<file path="src/rtl/mem_arbiter.sv">
`default_nettype none
// ============================================================================
//  Module   : mem_arbiter
//  Purpose  : Shares one fixed-latency single-port synchronous memory between
//             the instruction-fetch port (I) and the data load/store port (D).
//             Only one transaction is in flight at a time. Contention goes to
//             D, or alternates between the ports when MEM_ARB_RR_EN is defined.
//  Options  : MEM_ARB_RR_EN - round-robin arbitration on simultaneous requests
//  Revision : 1.0 - initial release
// ============================================================================
module mem_arbiter #(
  parameter int AW      = 32,
  parameter int DW      = 32,
  parameter int MEM_LAT = 2
) (
  input  logic            clk,
  input  logic            rst_n,
  input  logic            i_req,
  input  logic [AW-1:0]   i_addr,
  output logic            i_ready,
  output logic [DW-1:0]   i_rdata,
  input  logic            d_req,
  input  logic            d_we,
  input  logic [AW-1:0]   d_addr,
  input  logic [DW-1:0]   d_wdata,
  input  logic [DW/8-1:0] d_wstrb,
  output logic            d_ready,
  output logic [DW-1:0]   d_rdata,
  output logic            m_en,
  output logic            m_we,
  output logic [AW-1:0]   m_addr,
  output logic [DW-1:0]   m_wdata,
  output logic [DW/8-1:0] m_wstrb,
  input  logic [DW-1:0]   m_rdata
);

  localparam int CW = 4;  // latency counter width, covers MEM_LAT up to 15
  localparam logic [CW-1:0] C_CNT_LOAD = CW'(MEM_LAT - 1);

  typedef enum logic [1:0] {
    IDLE  = 2'd0,
    ISSUE = 2'd1,
    WAIT  = 2'd2
  } state_t;

  state_t            state_q, state_d;
  logic [CW-1:0]     cnt_q, cnt_d;
  logic              gnt_q, gnt_d;      // winner of the latest grant: 1 = D, 0 = I
  logic              m_we_q, m_we_d;
  logic [AW-1:0]     m_addr_q, m_addr_d;
  logic [DW-1:0]     m_wdata_q, m_wdata_d;
  logic [DW/8-1:0]   m_wstrb_q, m_wstrb_d;
  logic              pick_d;
  logic              done;

`ifdef MEM_ARB_RR_EN
  // On contention serve the port that did not win last time.
  assign pick_d = d_req & (~i_req | ~gnt_q);
`else
  // D always beats I.
  assign pick_d = d_req;
`endif

  // The access completes in the WAIT cycle where the counter has drained.
  assign done    = (state_q == WAIT) && (cnt_q == '0);
  assign i_ready = done & ~gnt_q;
  assign d_ready = done &  gnt_q;
  // A store still returns whatever the memory drives, so force it to zero.
  assign i_rdata = i_ready ? m_rdata : '0;
  assign d_rdata = (d_ready && !m_we_q) ? m_rdata : '0;
  assign m_en    = (state_q == ISSUE);
  assign m_we    = m_we_q;
  assign m_addr  = m_addr_q;
  assign m_wdata = m_wdata_q;
  assign m_wstrb = m_wstrb_q;

  // State, counter, grant and memory-side command registers.
  always_ff @(posedge clk or negedge rst_n) begin
    if (!rst_n) begin
      state_q   <= IDLE;
      cnt_q     <= '0;
      gnt_q     <= 1'b0;
      m_we_q    <= 1'b0;
      m_addr_q  <= '0;
      m_wdata_q <= '0;
      m_wstrb_q <= '0;
    end else begin
      state_q   <= state_d;
      cnt_q     <= cnt_d;
      gnt_q     <= gnt_d;
      m_we_q    <= m_we_d;
      m_addr_q  <= m_addr_d;
      m_wdata_q <= m_wdata_d;
      m_wstrb_q <= m_wstrb_d;
    end
  end

  // Next-state logic; command registers only change on a grant so they hold
  // steady from ISSUE through WAIT for a late-sampling memory.
  always_comb begin
    state_d   = state_q;
    cnt_d     = cnt_q;
    gnt_d     = gnt_q;
    m_we_d    = m_we_q;
    m_addr_d  = m_addr_q;
    m_wdata_d = m_wdata_q;
    m_wstrb_d = m_wstrb_q;
    case (state_q)
      IDLE: begin
        if (i_req || d_req) begin
          gnt_d   = pick_d;
          state_d = ISSUE;
          if (pick_d) begin
            m_we_d    = d_we;
            m_addr_d  = d_addr;
            m_wdata_d = d_wdata;
            m_wstrb_d = d_we ? d_wstrb : '0;
          end else begin
            m_we_d    = 1'b0;
            m_addr_d  = i_addr;
            m_wdata_d = '0;
            m_wstrb_d = '0;
          end
        end
      end
      ISSUE: begin
        cnt_d   = C_CNT_LOAD;
        state_d = WAIT;
      end
      WAIT: begin
        if (cnt_q == '0) begin
          state_d = IDLE;
        end else begin
          cnt_d = cnt_q - 1'b1;
        end
      end
      default: state_d = IDLE;
    endcase
  end

endmodule
`default_nettype wire

</file>
<file path="config.mk">
export PLATFORM = asap7
export DESIGN_NAME = mem_arbiter
export DESIGN_NICKNAME = d
export VERILOG_FILES = /design/src/rtl/mem_arbiter.sv
export SDC_FILE = /design/constraint.sdc
export NUM_CORES = 1
export LEC_CHECK = 0
export BUFFER_PORTS_ARGS = -buffer_cell BUFx2_ASAP7_75t_R
export CAP_MARGIN = 0
export CORE_MARGIN = 2.5
export CORE_UTILIZATION = 42
export CORNER = TC
export DETAILED_ROUTE_END_ITERATION = 7
export PLACE_DENSITY_LB_ADDON = 0.12
export SYNTH_ARGS = -nofsm -noshare
export SYNTH_HDL_FRONTEND = slang
export SYNTH_SLANG_ARGS = --single-unit
</file>
<file path="constraint.sdc">
# times in ps, capacitances in fF
create_clock -name clk -period 240 [get_ports clk]
set_clock_uncertainty 20 [all_clocks]
set_input_delay 24 -clock clk [delete_from_list [all_inputs] [get_ports clk]]
set_output_delay 24 -clock clk [all_outputs]
set_load 3 [all_outputs]
</file>
# ---- After elaboration in Yosys (flattened, before gate mapping)
# Index checks and enable logic that the tools add are counted.
dict set report op_classes {
  n_addsub 1
  mul 0
  div_mod_pow 0
  magnitude_cmp 0
  eq_ne 5
  shifts 0
  mux 12
  bitwise 3
  reduce_logical 10
}
# op n
set ops {}
lappend ops {{$mux W32} 4}
lappend ops {{$mux W4} 3}
lappend ops {{$pmux W4 S2} 1}
lappend ops {{$pmux W2 S3} 1}
lappend ops {{$reduce_and A2 Y1} 3}
lappend ops {{$logic_not A4 Y1} 1}
lappend ops {{$mux W2} 2}
lappend ops {{$ne A2 B2 Y1 const B} 2}
lappend ops {{$sub A4 B1 Y4 const B} 1}
lappend ops {{$and A1 B1 Y1} 2}
lappend ops {{$eq A2 B1 Y1 const B} 1}
lappend ops {{$eq A2 B2 Y1 const B} 1}
lappend ops {{$logic_and A1 B1 Y1} 2}
lappend ops {{$logic_not A2 Y1} 1}
lappend ops {{$ne A2 B1 Y1 const B} 1}
lappend ops {{$reduce_bool A2 Y1} 1}
lappend ops {{$logic_not A1 Y1} 1}
lappend ops {{$logic_or A1 B1 Y1} 1}
lappend ops {{$mux W1} 1}
lappend ops {{$not A1 Y1} 1}
dict set report word_totals {
  reg_bits 76
  latch_bits 0
  mem_bits_rw 0
  mem_bits_ro 0
  input_bits 137
  out_inout_bits 136
  word_cells 38
  n_memories 0
}

# ---- Depth between registers and ports, before layout
# Gate-level depths: netlist (run 1).
dict set report logic_depth {
  word_depth 5
  ltp_mapped 7
  depth_no_buf 5
}

# ---- Worst setup path after synthesis (run 1)
# OpenSTA, ideal clock, no wires.
dict set report synth_path {
  path_kind {reg-to-output}
  startpoint {register state_q[1]}
  endpoint {output d_rdata[10]}
  t_arrival_ps 226.2
  required_ps 196.0
  setup_slack_ps -30.2
  stages_incl_launch_ff 7
  n_path_buf 3
  cell_sequence {DFFASRHQNx1 -> BUFx3 -> INVx2 -> AND5x1 -> BUFx6f -> BUFx4f -> AND3x1}
}
dict set report synth_via {
  elab_chain_cells 5
}
# item line
set synth_rtl {}
lappend synth_rtl {{start: declaration} 46} ;# state_t state_q, state_d;
lappend synth_rtl {{start signal: assignment} 88} ;# state_q <= state_d;
lappend synth_rtl {{$eq A2 B2 Y1} 65} ;# assign done = (state_q == WAIT) && (cnt_q == '0);
lappend synth_rtl {{$logic_and A1 B1 Y1} 65}
lappend synth_rtl {{$and A1 B1 Y1} 67} ;# assign d_ready = done & gnt_q;
lappend synth_rtl {{$logic_and A1 B1 Y1} 70} ;# assign d_rdata = (d_ready && !m_we_q) ? m_rdata : '0;
lappend synth_rtl {{$mux W32} 70}
lappend synth_rtl {{end: declaration} 28} ;# output logic [DW-1:0] d_rdata,
# No other way between the ends.

# ---- Final worst setup path (run 1)
dict set report layout_path {
  startpoint {register state_q[1]}
  endpoint {output i_rdata[27]}
}
dict set report layout_via {
  elab_chain_cells 4
}
# item line
set layout_rtl {}
lappend layout_rtl {{$eq A2 B2 Y1} 65}
lappend layout_rtl {{$logic_and A1 B1 Y1} 65}
lappend layout_rtl {{$and A1 B1 Y1} 66} ;# assign i_ready = done & ~gnt_q;
lappend layout_rtl {{$mux W32} 69} ;# assign i_rdata = i_ready ? m_rdata : '0;
lappend layout_rtl {{end: declaration} 21} ;# output logic [DW-1:0] i_rdata,
# No other way between the ends.

==> results by group, run 1 <==
Floorplan
  • Num rows: 43
  • Die width: 16.9 um
  • Core Region: about 140 um2
  • Die area: 287 um2
  • IO Pins: 273
  • Starting density of the core: 43.5%
  • Die height: ~17 um

Worst setup path
  • Crit Path Category: reg2out
  • Worst Setup Start Kind: flop
  • CP Buf/Inv Count: 3
  • Crit path max-delay family: simple AND/OR/NAND/NOR gates
  • CP Capture Type: output port
  • Max Fanout on Critical Path: 24
  • Worst path slowest cell: DFFASRHQNx1
  • CP required: 196 ps
  • CP Data Arrival Time: 296 ps
  • CP Cell Sequence: INVx4, AND5x2, BUFx10, AND3x2, BUFx2
  • Crit path largest cell delay: 76 ps

Yosys
  • Synth unique cells: 26
  • Yosys top cell by area: DFFASRHQNx1
  • Post-synth ARST share: between 90% and 100%
  • Top cells by instance count after synthesis: INVx1 (107), DFFASRHQNx1 (76), AND3x1 (67)
  • Avg Synthesized Cell Area: 0.133 um2
  • Syn Inst Count: around 450
  • Top-count cell post-synth: INVx1
  • Synth top area cells: DFFASRHQNx1 (48%), AND3x1 (9.8%), INVx1 (7.8%), AO32x1 (7.2%), OA211x2 (6.6%)
  • Warnings, synthesis: 1
  • Synth top area share: roughly half
  • Synth Flop Type: DFFASRHQNx1
  • Sequential fraction of the synthesis area: about half
  • Seq cells post-synth: 76
  • Area of the mapped netlist: roughly 60 um2

Cells and area
  • Register Area: 28.8 um2
  • # fillers: 520
  • N_diodes: 0
  • Final core occ: 85.1%
  • Area of the multi-input gates: 28.2 um2
  • Finished Layout Cells: 1,157
  • Final nets: roughly 1,200
  • Synth-to-layout area growth: 95.8%
  • Fraction of final layout cells sized beyond drive strength 1: 63.5%

STA
  • Fin crit share: 142%
  • Final Hold Viols: 0
  • Max Fclk: 2940 MHz
  • Final setup margin: -100 ps
  • Fin crit period: 340 ps
  • Setup violations, final: 138
  • Pins Over Slew Limit: 0
  • Worst-Margin Slew: 227 ps
  • RSZ-0062 raised after global routing: true
  • Slew HR: 29.1%

Routing
  • DRC: 0
  • Aggregate routed wire length: 2.96 mm
  • Pre-Repair DR Iteration Count: 4
  • Detailed Route Iter0 Violations: 286
  • DRT antenna net count: 0
  • WL/cell: 2.56 um
  • Vias: 7,622
  • Via density: 6.59

Place
  • Post-DP HPWL: 1.76 mm
  • RD Place Congestion: 0.577
  • Placement Setup Slack: -41.4 ps
  • Buffers on Ports: between 200 and 300
  • Cell total after placement: 865

Hold path
  • Hold WC Path Type: in2reg

Global route
  • Grt ovf: 0
  • Number of global-route vias before repair: 6,533
  • Global-route wire length before repair: 3.72 mm
  • Largest net degree at the start of global routing: 99
  • All-layer global routing usage: roughly a tenth

Status
  • Status: finished with violations
  • Failing checks: negative setup slack

Clock network
  • Clock transition at path regs: 29 ps
  • Clock Path Buffers: 2
  • Clk sinks: 76
  • TritonCTS Buffers: 9
  • CTS tree: done
  • Clock Latency Late Sink: 64 ps
  • H-tree depth: 3
  • CTS root buffer: BUFx4

Power and ir drop
  • Peak VDD IR: 10.9 mV
  • Static leakage: 103 nW
  • P per Cell Area: ~23,000 mW/mm2

Job
  • Number of max-cap violations: 0
worst register-to-register path: stages (launching register included):
cell         delay [ps]
DFFASRHQNx1          76
BUFx3                30
BUFx6f               18
AND2x4               19
OAI21x1              12
BUFx6f               26
BUFx6f               20
INVx6                 9
OA211x2              39
AOI21x1              16
placed cells by master, fill, tap and decap left out:
| master | Yosys | routed |
|---|---|---|
| NAND2x1 | 33 | 33 |
| AO21x1 | 1 | 1 |
| AND2x2 | 5 | 1 |
| INVx8 | 0 | 2 |
| OR4x1 | 1 | 1 |
| AND4x1 | 2 | 2 |
| INVx3 | 1 | 2 |
| OAI21x1 | 2 | 2 |
| OR3x1 | 2 | 2 |
| BUFx6f | 2 | 37 |
| INVx6 | 0 | 3 |
| BUFx4 | 0 | 10 |
| AND3x4 | 0 | 40 |
| BUFx3 | 3 | 16 |
| CKINVDCx5p33 | 0 | 2 |
| AO32x1 | 37 | 37 |
| OA211x2 | 34 | 34 |
| BUFx12f | 0 | 11 |
| MAJx2 | 1 | 1 |
| BUFx10 | 0 | 3 |
| INVx5 | 0 | 1 |
| AND3x2 | 0 | 8 |
| NOR3x1 | 1 | 1 |
| BUFx2 | 31 | 499 |
| AND3x1 | 67 | 19 |
| BUFx24 | 0 | 1 |
| AND2x4 | 1 | 5 |
| TIEHIx1 | 1 | 76 |
| AND5x2 | 0 | 1 |
| AOI21x1 | 32 | 32 |
| DFFASRHQNx1 | 76 | 76 |
| INVx1 | 107 | 106 |
| AND5x1 | 2 | 1 |
| INVx4 | 0 | 3 |
| AO221x1 | 1 | 1 |
| AOI211x1 | 1 | 1 |
cell families (layout without fill, tap and decap cells):
kind of cell	Yosys count	after routing	synth area share (%)
AOI/OAI and AO/OA	108	108	21.1
adders and majority gates	1	1	0.219
other	1	76	0.0730
buffers and inverters	149	696	13.5
and+or+nand+nor	114	114	17.0
DFF	76	76	48.1
state kept, by name, summed over array words and instances (netlist names):
signal,count
m_we,1
state_q,2
m_wstrb,4
gnt_q,1
m_addr,32
m_wdata,32
cnt_q,4
where the power goes:
group          internal, mW  switching (mW)
sequential            0.632           0.110
clock                 0.102           0.158
combinational         0.802           0.899
total                  1.54            1.17
per-stage QoR:
step                      area (um2)  TNS [ps]  power, mW  hold WS (ps)
after detailed placement        90.1     -4669       2.04          18.4
after floorplan                 69.0     -1534       1.67         -17.2
after CTS                        111     -9093       2.58         -24.6
after global routing             117    -10624       2.78          3.73
final                            117     -9738       2.70          1.58
after global placement          90.1     -4364       2.02          18.5
layout make-up:
class / count / area share, %
Clock buffer: 10 / 0.956
Clock inverter: 6 / 0.894
Inverter: 109 / 4.22
Multi-Input combinational cell: 223 / 24.0
Sequential cell: 76 / 24.5
Tap cell: 86 / 2.14
Tie cell: 76 / 2.83
Timing Repair Buffer: 567 / 40.0
Timing Repair inverter: 4 / 0.360
what timing repair did:
| action | 4_1_cts | 5_1_grt |
|---|---|---|
| endpoints found under the setup margin | 138 | 138 |
| hold buffers | 182 | 61 |
| cloned | 11 | 3 |
| resized for setup | 99 | 15 |
| endpoints found under the hold margin | 145 | 48 |
| pin swaps | 22 | 25 |
| setup buffers | 16 | 4 |
worst paths after layout:
kind / from / to / slack (ps) / cells past startpoint
max: state_q[1] / i_rdata[27] / -100 / 5
min: d_req / m_wdata[25] / 2 / 3
max reg2reg: state_q[1] / m_addr[22] / -61 / 9
min reg2reg: m_addr[30] / m_addr[30] / 37 / 1
max in group asynchronous: rst_n / m_wstrb[0] / 151 / 5
min in group asynchronous: rst_n / m_addr[20] / 9 / 5
metal layers:
layer	vias to the layer above	routed length, um	GRT usage (%)
M1	2660	-	-
M7	-	0	0
M2	3897	799	18.6
M3	896	1470	21.0
M5	2	182	3.86
M4	167	507	7.36
M6	0	0	0
Note: power is estimated with default switching activity, not from simulation.
==> run 2, diff against run 1 <==
REMOVE_ABC_BUFFERS = 1   (was unset)
==> results by group, run 2 (synthesis results as in run 1) <==
Cells and area
  • # fillers: 635 (was 520)
  • Synth-to-layout area growth: 87.0% (was 95.8%)
  • N_diodes: 0 (unchanged)
  • Fraction of final layout cells sized beyond drive strength 1: 59.3% (was 63.5%)
  • Commonest non-fill, non-tap cell in the layout: BUFx2 (unchanged)
  • Final nets: 1,208 (was 1,203)
  • Finished Layout Cells: 1,162 (was 1,157)
  • Most frequent cells in the layout: BUFx2 (452), INVx1 (106), BUFx3 (83) (was BUFx2 (499), INVx1 (106), DFFASRHQNx1 (76), TIEHIx1 (76), AND3x4 (40))

Place
  • RD Place Congestion: 0.587 (was 0.577)
  • Cell total after placement: 864 (was 865)
  • Post-DP HPWL: 1.72 mm (was 1.76 mm)
  • Buffers on Ports: 272 (unchanged)

STA
  • Final setup margin: -96.9 ps (was -100 ps)
  • RSZ-0062 raised after global routing: true (unchanged)
  • Final Hold Viols: 0 (unchanged)
  • Fin crit period: 337 ps (was 340 ps)
  • Fin crit share: 140% (was 142%)
  • Worst-Margin Slew: 110 ps (was 227 ps)
  • Pins Over Slew Limit: 0 (unchanged)
  • Slew HR: 65.5% (was 29.1%)
  • Setup violations, final: 138 (unchanged)
  • Max Fclk: 2970 MHz (was 2940 MHz)
  • WHS: 6.28 ps (was 1.58 ps)

Power and ir drop
  • Tot Pwr: 2.62 mW (was 2.70 mW)
  • Peak VDD IR: 11.6 mV (was 10.9 mV)
  • Static leakage: 95.8 nW (was 103 nW)
  • P per Cell Area: 23,400 mW/mm2 (was 23,000 mW/mm2)

Routing
  • Vias: 7,378 (was 7,622)
  • Detailed Route Iter0 Violations: 221 (was 286)
  • Aggregate routed wire length: 2.79 mm (was 2.96 mm)
  • Pre-Repair DR Iteration Count: 4 (unchanged)
  • Via density: 6.35 (was 6.59)
  • DRC: 0 (unchanged)
  • WL/cell: 2.40 um (was 2.56 um)
  • DRT antenna net count: 0 (unchanged)

Status
  • Failing checks: negative setup slack (unchanged)
  • Status: finished with violations (unchanged)

Floorplan
  • Starting density of the core: 43.5% (unchanged)
  • Die area: 287 um2 (unchanged)
  • Core Region: 138 um2 (unchanged)
  • Num rows: 43 (unchanged)
  • Die height: 16.9 um (unchanged)
  • Die width: 16.9 um (unchanged)
  • IO Pins: 273 (unchanged)

Global route
  • Largest net degree at the start of global routing: 51 (was 99)
  • Routing usage on M2: 18.2% (was 18.6%)
  • All-layer global routing usage: 10.5% (was 10.4%)
  • GR peak layer: M3 (unchanged)
  • Global-route wire length before repair: 3.76 mm (was 3.72 mm)
  • Global routing usage on M4: 7.35% (was 7.36%)
  • Number of global-route vias before repair: 6,550 (was 6,533)
  • M3 usage in global routing: 21.9% (was 21.0%)
  • Grt ovf: 0 (unchanged)

Clock network
  • Clk sinks: 76 (unchanged)
  • H-tree depth: 3 (unchanged)
  • Clock Latency Late Sink: 65 ps (was 64 ps)
  • Clock Path Buffers: 2 (unchanged)
  • Clock transition at path regs: 25 ps (was 29 ps)
  • CTS root buffer: BUFx4 (unchanged)
  • CTS tree: done (unchanged)
  • TritonCTS Buffers: 9 (unchanged)

Worst setup path
  • Worst Setup Start Kind: flop (unchanged)
  • CP Capture Type: output port (unchanged)
  • Max Fanout on Critical Path: 14 (was 24)
  • Crit Path Category: reg2out (unchanged)
  • CP required: 196 ps (about the same)
  • CP Data Arrival Time: 293 ps (was 296 ps)

Hold path
  • Hold WC Path Type: in2reg (unchanged)

Job
  • Number of max-cap violations: 0 (unchanged)
-- run 2: cell count changes in the layout (fill, tap and decap cells not counted), sizes merged --
| cell | delta |
|---|---|
| BUF | +7 |
| CKINVDC | -2 |
-- run 2: through the flow --
| stage | setup WS (ps) | util (%) | cell area [um2] | setup TNS [ps] |
|---|---|---|---|---|
| final | -96.9 | 81.2 | 112 | -8985 |
| after global routing | -107 | 81.2 | 112 | -9988 |
| after CTS | -92.0 | 77.4 | 107 | -8761 |
| after detailed placement | -31.5 | 61.4 | 84.7 | -3143 |
| after global placement | -29.2 | 61.4 | 84.7 | -2763 |
| after floorplan | -230 | - | 59.9 | -24153 |
-- run 2: layout make-up --
| class | count | area, um2 | area share, % |
|---|---|---|---|
| tap | 86 | 2.51 | 2.24 |
| clock buffer | 12 | 1.50 | 1.34 |
| timing repair inverter | 4 | 0.408 | 0.364 |
| tie | 76 | 3.32 | 2.97 |
| sequential | 76 | 28.8 | 25.7 |
| inverter | 109 | 4.87 | 4.35 |
| clock inverter | 4 | 0.350 | 0.312 |
| multi-input combinational | 223 | 23.4 | 20.9 |
| timing repair buffer | 572 | 46.9 | 41.8 |
-- run 2: critical path, stage by stage (launching register included) --
cell,delay [ps]
DFFASRHQNx1,71
INVx2,16
AND5x2,57
BUFx6f,31
AND3x1,28
BUFx3,23
-- run 2: final timing paths --
path                               end        from  slack, ps  cells past startpoint
max in group asynchronous     cnt_q[3]       rst_n        133                      6
hold / removal              state_q[0]       i_req          6                      5
setup / recovery           i_rdata[24]  state_q[1]        -97                      5
setup reg to reg            m_addr[12]  state_q[0]        -57                      9
min in group asynchronous   m_wstrb[0]       rst_n         18                      6
hold reg to reg              m_addr[5]   m_addr[5]         37                      1
-- run 2: what timing repair did --
item,CTS,global route
gates resized for setup,139,10
endpoints found under the setup margin,137,140
hold buffers,183,64
setup buffers,16,6
cloned,17,0
pin swaps,40,9
hold endpoints to repair,95,51
-- run 2: per-layer routing --
metal | wire (um) | up-vias | share of wire [%]
M3 | 1360 | 757 | 49
M1 | - | 2670 | -
M2 | 769 | 3786 | 28
M6 | 0 | 0 | 0
M7 | 0 | - | 0
M4 | 445 | 165 | 16
M5 | 216 | 0 | 7.8
-- run 2: power breakdown --
group | internal (mW) | switching, mW | total (mW)
Combinational | 0.765 | 0.855 | 1.62
Clock | 0.124 | 0.141 | 0.265
Sequential | 0.633 | 0.104 | 0.737
==> run 3, diff against run 2 <==
ABC_AREA = 1   (was unset)
CORE_UTILIZATION = 43   (was 42)
==> results by group, run 3 <==
Status
  • Status: finished with violations (unchanged)
  • Failing checks: negative setup slack (unchanged)

Power and ir drop
  • Static leakage: 112 nW (was 95.8 nW)
  • P_sw: 1.12 mW (was 1.10 mW)
  • Seq pwr share: 26.3% (was 28.1%)
  • P per Cell Area: 21,400 mW/mm2 (was 23,400 mW/mm2)
  • Peak VDD IR: 7.48 mV (was 11.6 mV)
  • Tot Pwr: 2.65 mW (was 2.62 mW)
  • Clock network fraction of design power: 8.8% (was 10.1%)
  • Sw frac: 42.4% (was 41.9%)
  • Logic pwr share: 64.9% (was 61.8%)
  • Internal Power: 1.53 mW (was 1.52 mW)

Floorplan
  • Core Region: 152 um2 (was 138 um2)
  • Die height: 17.6 um (was 16.9 um)
  • Starting density of the core: 44.9% (was 43.5%)
  • Die width: 17.6 um (was 16.9 um)
  • IO Pins: 273 (unchanged)
  • Die area: 310 um2 (was 287 um2)
  • Num rows: 45 (was 43)

Routing
  • Detailed Route Iter0 Violations: 147 (was 221)
  • M3 wire length: 1.28 mm (was 1.36 mm)
  • Highest routed layer: M5 (unchanged)
  • Aggregate routed wire length: 2.63 mm (was 2.79 mm)
  • Vias: 6,827 (was 7,378)
  • DRC: 0 (unchanged)
  • Pre-Repair DR Iteration Count: 4 (unchanged)
  • DRT antenna net count: 0 (unchanged)
  • WL/cell: 2.23 um (was 2.40 um)
  • M4 routed WL: 396 um (was 445 um)
  • Via density: 5.80 (was 6.35)
  • Routed M2 length: 780 um (was 769 um)

STA
  • Setup TNS: -7612 ps (was -8985 ps)
  • WHS: 6.04 ps (was 6.28 ps)
  • Fin crit period: 341 ps (was 337 ps)
  • Setup violations, final: 139 (was 138)
  • Final setup margin: -101 ps (was -96.9 ps)
  • Fin crit share: 142% (was 140%)
  • Max Fclk: 2930 MHz (was 2970 MHz)
  • RSZ-0062 raised after global routing: true (unchanged)
  • Final Hold Viols: 0 (unchanged)
  • Worst-Margin Slew: 135 ps (was 110 ps)
  • Slew HR: 57.7% (was 65.5%)
  • Pins Over Slew Limit: 0 (unchanged)

Global route
  • Number of global-route vias before repair: 6,704 (was 6,550)
  • Global-route wire length before repair: 3.74 mm (was 3.76 mm)
  • Largest net degree at the start of global routing: 48 (was 51)
  • Grt ovf: 0 (unchanged)
  • All-layer global routing usage: 9.67% (was 10.5%)

Yosys
  • Sequential fraction of the synthesis area: 42.1% (was 48.1%)
  • Simple-gate share of the synthesized area: 27.8% (was 17.0%)
  • Synth top area share: 42.1% (was 48.1%)
  • Avg Synthesized Cell Area: 0.143 um2 (was 0.133 um2)
  • Top cells by instance count after synthesis: INVx1 (106), DFFASRHQNx1 (76), AO21x1 (69) (was INVx1 (107), DFFASRHQNx1 (76), AND3x1 (67))
  • Synth Flop Type: DFFASRHQNx1 (unchanged)
  • Main combinational cell family by area after synthesis: simple AND/OR/NAND/NOR gates (was compound AO/OA/AOI/OAI gates)
  • Synth unique cells: 27 (was 26)
  • Synth top area cells: DFFASRHQNx1 (42%), AO21x1 (8.8%), INVx1 (6.8%), AO22x2 (6.4%), NOR2x2 (6.4%) (was DFFASRHQNx1 (48%), AND3x1 (9.8%), INVx1 (7.8%), AO32x1 (7.2%), OA211x2 (6.6%))
  • Yosys top cell by area: DFFASRHQNx1 (unchanged)
  • Xor and xnor area share after synthesis: 0.469% (was 0%)
  • Syn Inst Count: 480 (was 449)
  • Area of the mapped netlist: 68.4 um2 (was 59.9 um2)
  • Warnings, synthesis: 1 (unchanged)
  • Top-count cell post-synth: INVx1 (unchanged)
  • Adder-cell share of the synthesized area: 0% (was 0.219%)
  • Compound-Gate Fraction of Synth Area: 16.7% (was 21.1%)
  • Seq cells post-synth: 76 (unchanged)
  • Post-synth ARST share: 100% (unchanged)

Cells and area
  • N_diodes: 0 (unchanged)
  • Most frequent cells in the layout: BUFx2 (427), INVx1 (103), DFFASRHQNx1 (76), TIEHIx1 (76), AO21x1 (69) (was BUFx2 (452), INVx1 (106), BUFx3 (83))
  • Commonest non-fill, non-tap cell in the layout: BUFx2 (unchanged)
  • # fillers: 644 (was 635)
  • Register Area: 28.8 um2 (unchanged)
  • Area of the multi-input gates: 33.2 um2 (was 23.4 um2)
  • Synth-to-layout area growth: 81.2% (was 87.0%)
  • Final nets: 1,219 (was 1,208)
  • Cell area after layout: 124 um2 (was 112 um2)
  • Fraction of final layout cells sized beyond drive strength 1: 66.0% (was 59.3%)

Place
  • Buffers on Ports: 272 (unchanged)
  • Post-DP HPWL: 1.74 mm (was 1.72 mm)
  • Placed Instance Area: 94.0 um2 (was 84.7 um2)
  • RD Place Congestion: 0.566 (was 0.587)

Worst setup path
  • Crit path largest cell delay: 71 ps (about the same)
  • CP Cell Sequence: INVx3, NAND2x2, OR4x2, BUFx4f, NOR2x2, BUFx2 (was INVx2, AND5x2, BUFx6f, AND3x1, BUFx3)
  • CP Capture Type: output port (unchanged)
  • CP Buf/Inv Count: 3 (unchanged)
  • Crit Path Category: reg2out (unchanged)
  • Crit path max-delay family: simple AND/OR/NAND/NOR gates (unchanged)
  • CP required: 196 ps (about the same)
  • Worst path slowest cell: DFFASRHQNx1 (unchanged)
  • Worst Setup Start Kind: flop (unchanged)
  • Max Fanout on Critical Path: 5 (was 14)
  • CP Data Arrival Time: 297 ps (was 293 ps)

Clock network
  • CTS tree: done (unchanged)
  • CTS root buffer: BUFx4 (unchanged)
  • Clock Path Buffers: 2 (unchanged)
  • TritonCTS Buffers: 9 (unchanged)
  • Clk sinks: 76 (unchanged)
  • Clock Latency Late Sink: 64 ps (was 65 ps)
  • H-tree depth: 3 (unchanged)
  • Clock transition at path regs: 26 ps (was 25 ps)

Hold path
  • Hold WC Path Type: in2reg (unchanged)

Job
  • Number of max-cap violations: 0 (unchanged)
[run 3: cell count changes after synthesis, moves of 21 or more]
| cell | delta |
|---|---|
| AO21x1 | +68 |
| AND3x1 | -62 |
| NOR2x1 | +44 |
| AO32x1 | -37 |
| OA211x2 | -34 |
| AOI21x1 | -31 |
| AO22x2 | +30 |
| NOR2x2 | +30 |
| NAND2x1 | -28 |
| AND2x2 | +27 |
| NOR3x1 | +21 |
[run 3: final timing paths]
kind	startpoint	end	slack [ps]	depth (start not counted)
setup / recovery	state_q[1]	i_rdata[17]	-101	6
hold / removal	d_wstrb[1]	m_wstrb[1]	6	5
setup reg to reg	state_q[0]	m_addr[2]	-35	8
hold reg to reg	m_wdata[24]	m_wdata[24]	47	2
max in group asynchronous	rst_n	m_addr[13]	79	7
min in group asynchronous	rst_n	m_wdata[10]	16	6
[run 3: layout make-up]
type,instances,share of cell area (%)
Clock buffer,10,0.800
Clock inverter,6,0.647
Inverter,111,4.14
Multi-Input combinational cell,261,26.8
Sequential cell,76,23.2
Tap cell,90,2.12
Tie cell,76,2.68
Timing Repair Buffer,547,39.6
[run 3: routing by layer]
metal / vias up / global-route usage, %
M5: 0 / 3.68
M7: - / 0
M6: 0 / 0
M4: 156 / 6.55
M1: 2596 / -
M2: 3529 / 17.3
M3: 546 / 19.9
[run 3: per-stage QoR]
stage          util, %  worst slack [ps]  std cells
2_1_floorplan        -              -381        524
3_3_place_gp      61.7             -27.4        918
3_5_place_dp      61.7             -30.9        918
4_1_cts           78.1             -98.3       1160
5_1_grt           81.4              -109       1177
6_report          81.4              -101       1177
[run 3: timing repair]
item,4_1_cts,5_1_grt
endpoints found under the setup margin,138,138
hold buffers,194,17
hold endpoints to repair,146,19
setup buffers,14,5
pin swaps,5,7
gates cloned,20,0
resized for setup,145,90
[run 3: worst min-delay path, delay by kind of cell]
kind	cells	cell delay, ps
compound gates	1	19
simple gates	1	15
buf+inv	3	51
[run 3: power by group through the flow]
stage | clock network [mW] | registers [mW] | logic (mW)
final | 0.234 | 0.697 | 1.72
after global routing | 0.247 | 0.707 | 1.79
after CTS | 0.237 | 0.688 | 1.64
after detailed placement | 0 | 0.684 | 1.22
after global placement | 0 | 0.681 | 1.21
after floorplan | 0 | 0.678 | 0.802
[run 3: logic make-up after synthesis]
kind of cell | Yosys count
other | 1
xor gates and xnor gates | 2
and+or+nand+nor | 152
DFF | 76
buffers and inverters | 142
AOI/OAI and AO/OA | 107
